===== src/rtl/stack_exec_seq.sv =====
// stack_exec_seq: runs one WASM i32 stack instruction against the operand stack; ports: clk, reset, start/opcode/imm in, ready/done/trap_code out, stack_op/stack_data to stack, stack_tos/stack_status from stack
module stack_exec_seq #(
  parameter int WIDTH = 32
) (
  input  logic             clk,
  input  logic             reset,
  input  logic             start,
  input  logic [7:0]       opcode,
  input  logic [WIDTH-1:0] imm,
  output logic             ready,
  output logic             done,
  output logic [1:0]       trap_code,
  output logic [1:0]       stack_op,
  output logic [WIDTH-1:0] stack_data,
  input  logic [WIDTH-1:0] stack_tos,
  input  logic [1:0]       stack_status
);
  localparam logic [1:0] OP_NONE = 2'd0, OP_PUSH = 2'd1, OP_POP = 2'd2, OP_REPLACE = 2'd3;
  localparam logic [1:0] ST_EMPTY = 2'd1, ST_FULL = 2'd2;
  localparam logic [1:0] T_OK = 2'd0, T_UNDER = 2'd1, T_OVER = 2'd2, T_ILL = 2'd3;
  typedef enum logic [2:0] {IDLE, POP_B, LOAD_A, RESTORE, WRITE, FINISH} state_t;
  state_t state, state_n;
  logic [7:0] op_q;
  logic [WIDTH-1:0] imm_q, a_q, b_q, result;
  logic [1:0] trap_q, trap_n;
  logic [$clog2(WIDTH)-1:0] shamt;
  logic in_const, in_unary, in_binary, q_const, q_drop;
  function automatic logic is_binary(input logic [7:0] o);
    return o inside {8'h46, 8'h47, 8'h49, 8'h4B, 8'h6A, 8'h6B, 8'h6C, 8'h71, 8'h72, 8'h73, 8'h74, 8'h76};
  endfunction
  assign in_const  = opcode == 8'h41;
  assign in_unary  = opcode == 8'h1A || opcode == 8'h45;
  assign in_binary = is_binary(opcode);
  assign q_const   = op_q == 8'h41;
  assign q_drop    = op_q == 8'h1A;
  assign shamt     = b_q[$clog2(WIDTH)-1:0];
  always_comb begin
    state_n = state;
    trap_n  = trap_q;
    unique case (state)
      IDLE: if (start) begin
        trap_n  = !(in_const || in_unary || in_binary) ? T_ILL :
                  in_const ? (stack_status == ST_FULL ? T_OVER : T_OK) :
                  (stack_status == ST_EMPTY ? T_UNDER : T_OK);
        state_n = trap_n != T_OK ? FINISH : in_binary ? POP_B : WRITE;
      end
      POP_B:   state_n = LOAD_A;
      LOAD_A:  state_n = stack_status == ST_EMPTY ? RESTORE : WRITE;
      RESTORE: begin
        state_n = FINISH;
        trap_n  = T_UNDER;
      end
      WRITE:   state_n = FINISH;
      FINISH:  state_n = IDLE;
      default: state_n = IDLE;
    endcase
  end
  always_comb begin
    result = '0;
    case (op_q)
      8'h45:   result = WIDTH'(b_q == '0);
      8'h46:   result = WIDTH'(a_q == b_q);
      8'h47:   result = WIDTH'(a_q != b_q);
      8'h49:   result = WIDTH'(a_q < b_q);
      8'h4B:   result = WIDTH'(a_q > b_q);
      8'h6A:   result = a_q + b_q;
      8'h6B:   result = a_q - b_q;
      8'h6C:   result = a_q * b_q;
      8'h71:   result = a_q & b_q;
      8'h72:   result = a_q | b_q;
      8'h73:   result = a_q ^ b_q;
      8'h74:   result = a_q << shamt;
      8'h76:   result = a_q >> shamt;
      default: result = '0;
    endcase
  end
  assign ready      = state == IDLE;
  assign done       = state == FINISH;
  assign trap_code  = done ? trap_q : T_OK;
  assign stack_op   = state == POP_B ? OP_POP : state == RESTORE ? OP_PUSH :
                      state == WRITE ? (q_const ? OP_PUSH : q_drop ? OP_POP : OP_REPLACE) : OP_NONE;
  // RESTORE pushes the popped top back so an underflow leaves the stack untouched
  assign stack_data = state == RESTORE ? b_q :
                      state == WRITE ? (q_const ? imm_q : q_drop ? '0 : result) : '0;
  always_ff @(posedge clk) begin
    if (reset) begin
      state  <= IDLE;
      trap_q <= T_OK;
    end else begin
      state  <= state_n;
      trap_q <= trap_n;
    end
  end
  always_ff @(posedge clk) begin
    if (state == IDLE && start) begin
      op_q  <= opcode;
      imm_q <= imm;
      b_q   <= stack_tos;
    end
    if (state == LOAD_A) a_q <= stack_tos;
  end
endmodule


===== config.mk =====
export PLATFORM = ihp-sg13g2
export DESIGN_NAME = stack_exec_seq
export DESIGN_NICKNAME = d
export VERILOG_FILES = /design/src/rtl/stack_exec_seq.sv
export SDC_FILE = /design/constraint.sdc
export NUM_CORES = 2
export LEC_CHECK = 0
export ABC_AREA = 1
export BUFFER_PORTS_ARGS = -buffer_cell sg13g2_buf_4
export CAP_MARGIN = 20
export CORE_ASPECT_RATIO = 0.8
export CORE_UTILIZATION = 60
export CTS_BUF_LIST = sg13g2_buf_4
export CTS_CLUSTER_SIZE = 7
export DETAILED_ROUTE_END_ITERATION = 10
export MAX_ROUTING_LAYER = Metal4
export PLACE_DENSITY = 0.82
export SETUP_SLACK_MARGIN = 0.02
export SLEW_MARGIN = 20
export SYNTH_ARGS = -nofsm -noshare
export SYNTH_HDL_FRONTEND = slang
export SYNTH_SLANG_ARGS = --single-unit

===== constraint.sdc =====
create_clock -name clk -period 11.5 [get_ports clk]
set_input_delay 0.575 -clock clk [delete_from_list [all_inputs] [get_ports clk]]
set_output_delay 0.575 -clock clk [all_outputs]
set_load 0.005 [all_outputs]

==> flow_metrics.tcl <==
set metrics [dict create \
    port-buffer-count 114 \
    hold_buffers 0 \
    cts_max_level 4 \
    cp_slowest_stage_delay_ps 320 \
    clock-sinks 109 \
    violations "fanout limit" \
    cp_max_fo 8 \
    grt_pass1_wl_microns 224000 \
    wl_metal2_microns 61000 \
    syn_area_per_cell_sq_um 10.3 \
    grt_pass1_vias 33200 \
    die_height_microns 305 \
    fin_crit_sh_pct 52.4 \
    seq_area_sq_um 5340 \
    synth_top_area_share_pct 14.5 \
    fin_cells 5507 \
    synth_top_cell_by_area "nand2_1" \
    r2r_start "b_q[3]$_DFFE_PP_" \
    numCtsBuffers 17 \
    worstHoldPathType "reg -> reg" \
    synthesis.area_sq_um 54500 \
    finalWirelength_microns 148000 \
    post_cts_resized 0 \
    yosys_warnings 1 \
    cts_buffer_depth 2 \
    crit_path_start_kind "register" \
    cts_tree "done" \
    nWellTaps 0 \
    cts_setup_buffers 0 \
    worstMarginPinSlew_ps 748 \
    period_minus_slack_ps 6020 \
    rsz0062_at_grt "false" \
    overflow 0 \
    area_delta_synth_final_pct 2.18 \
    drt_iter0_markers 3137 \
    wl_per_cell_microns 26.9 \
    drtAntennaViolNets 0 \
    antenna_found_initial 0 \
    clk_latency_ps 340 \
    min_from "trap_q[1]$_SDFFE_PP0P_" \
    crit_arrival_ps 5450 \
    max_freq_mhz 166 \
    syn_inst 5276 \
    drive_above_1_share_pct 6.01 \
    routed.top_layer "Metal4" \
    n_antenna_cell 0 \
    drv_fanout 1 \
    wl_metal4_microns 15000 \
    hpwl_microns 129000 \
    relSlewSlack_pct 70.1 \
    cp-end-kind "primary output" \
    core_sq_um 89000 \
    cts_root_buf "buf_4" \
    clock_skew_ps 10.3 \
    synth.area.top_cells "nand2_1 14%, xnor2_1 11%, xor2_1 11%, dfrbpq_1 9.8%, a21oi_1 7.4%" \
    initial_core_util_pct 61.2 \
    dieWidth_microns 372 \
    ys_seq_elements 109 \
    die_area_sq_um 113000 \
    clk_pin_slew_ps 70 \
    cp.required_ps 10930 \
    slew_violations 0 \
    grt_max_degree 17 \
    ys_types 35 \
    rows 70 \
    globalplace.congestion 0.882 \
    mostFrequentLayoutCells "1088 x nand2_1, 623 x inv_1, 478 x nor2_1, 443 x a21oi_1, 429 x xnor2_1" \
    viasPerCell 6.32 \
    critPathSlowestCell "dfrbpq_1" \
    layout.nets 5583 \
    num_io_pins 115 \
    critical_path_class "reg -> out" \
    multi_input_area_sq_um 42100 \
    max_cap_violations 0 \
    crit_path_start "a_q[4]$_DFFE_PP_" \
    setup_tns_ps 0 \
    finalHoldViolCount 0 \
    fillers 5318 \
    wl_metal3_microns 72300 \
    dr.pass1.iters 5 \
    setup_violations 0 \
    drcViolationCount 0 \
    outcome "complete, but fails checks" \
    track_usage_pct 22.9 \
    vias 34800 \
    ys_seq_area_share_pct 9.80 \
    dp.cells 5487 \
    mostFrequentLayoutCell "nand2_1" \
]
==> stage by stage <==
step / util [%] / area [sq um] / setup slack, ps / hold WS, ps
3_3_place_gp: 62.3 / 55400 / 6150 / 309
5_1_grt: 62.6 / 55700 / 4920 / 308
6_report: 62.6 / 55700 / 5480 / 320
2_1_floorplan: - / 55300 / 7180 / 279
3_5_place_dp: 62.3 / 55400 / 6000 / 302
4_1_cts: 62.6 / 55700 / 5590 / 318
==> state kept, by name, summed over array words and instances, names as in the netlist <==
register / count
trap_q: 2
state: 3
b_q: 32
a_q: 32
imm_q: 32
op_q: 8
==> worst paths after layout <==
path | endpoint | slack (ps) | depth (start not counted)
hold / removal | trap_q[1]$_SDFFE_PP0P_ | 320 | 2
hold reg to reg | trap_q[1]$_SDFFE_PP0P_ | 320 | 2
setup / recovery | stack_data[26] | 5480 | 36
setup reg to reg | b_q[3]$_DFFE_PP_ | 9510 | 9
==> per-layer routing <==
layer	up-vias	GRT usage, %
Metal1	17000	-
Metal2	15700	36.3
Metal3	2091	29.7
Metal4	0	0.949
Metal5	-	-
==> cell usage after synthesis, drive strengths merged <==
library cell and instances:
nand3b 14, o21ai 275, nor2b 109, nand4 36
nor4 17, a21o 93, nor2 486, mux2 77
and2 82, dfrbpq 109, and3 6, a21oi 464
a221oi 32, xor2 405, nand2b 120, a22oi 86
nor3 20, tiehi 1, xnor2 429, or2 10
buf 292, nand3 245, nand2 1226, inv 642
==> worst max-delay path, delay by kind of cell, from the launching register on <==
family | cells | cell delay (ps)
AND/OR/NAND/NOR | 14 | 1300
flip-flops | 1 | 320
XOR/XNOR | 14 | 2270
buffers and inverters | 3 | 640
AO/OA/AOI/OAI | 5 | 530
==> cells by family after synthesis <==
family                    synth area share [%]
and+or+nand+nor                           35.1
muxes                                     2.56
other                                   0.0133
DFF                                       9.80
xor gates and xnor gates                  22.2
buffers and inverters                     13.0
AOI/OAI and AO/OA                         17.2
==> area by class of cell <==
| class | instances | area share, % |
|---|---|---|
| clock buffers | 17 | 0.443 |
| clock inverters | 3 | 0.0293 |
| inverters | 642 | 6.38 |
| multi-input cells | 4232 | 75.5 |
| flip-flops and latches | 109 | 9.59 |
| tie cells | 109 | 1.42 |
| repair buffers | 395 | 6.63 |
Power is not shown: default switching activity piles up to over one toggle a cycle in this logic, so the estimate is an artifact.
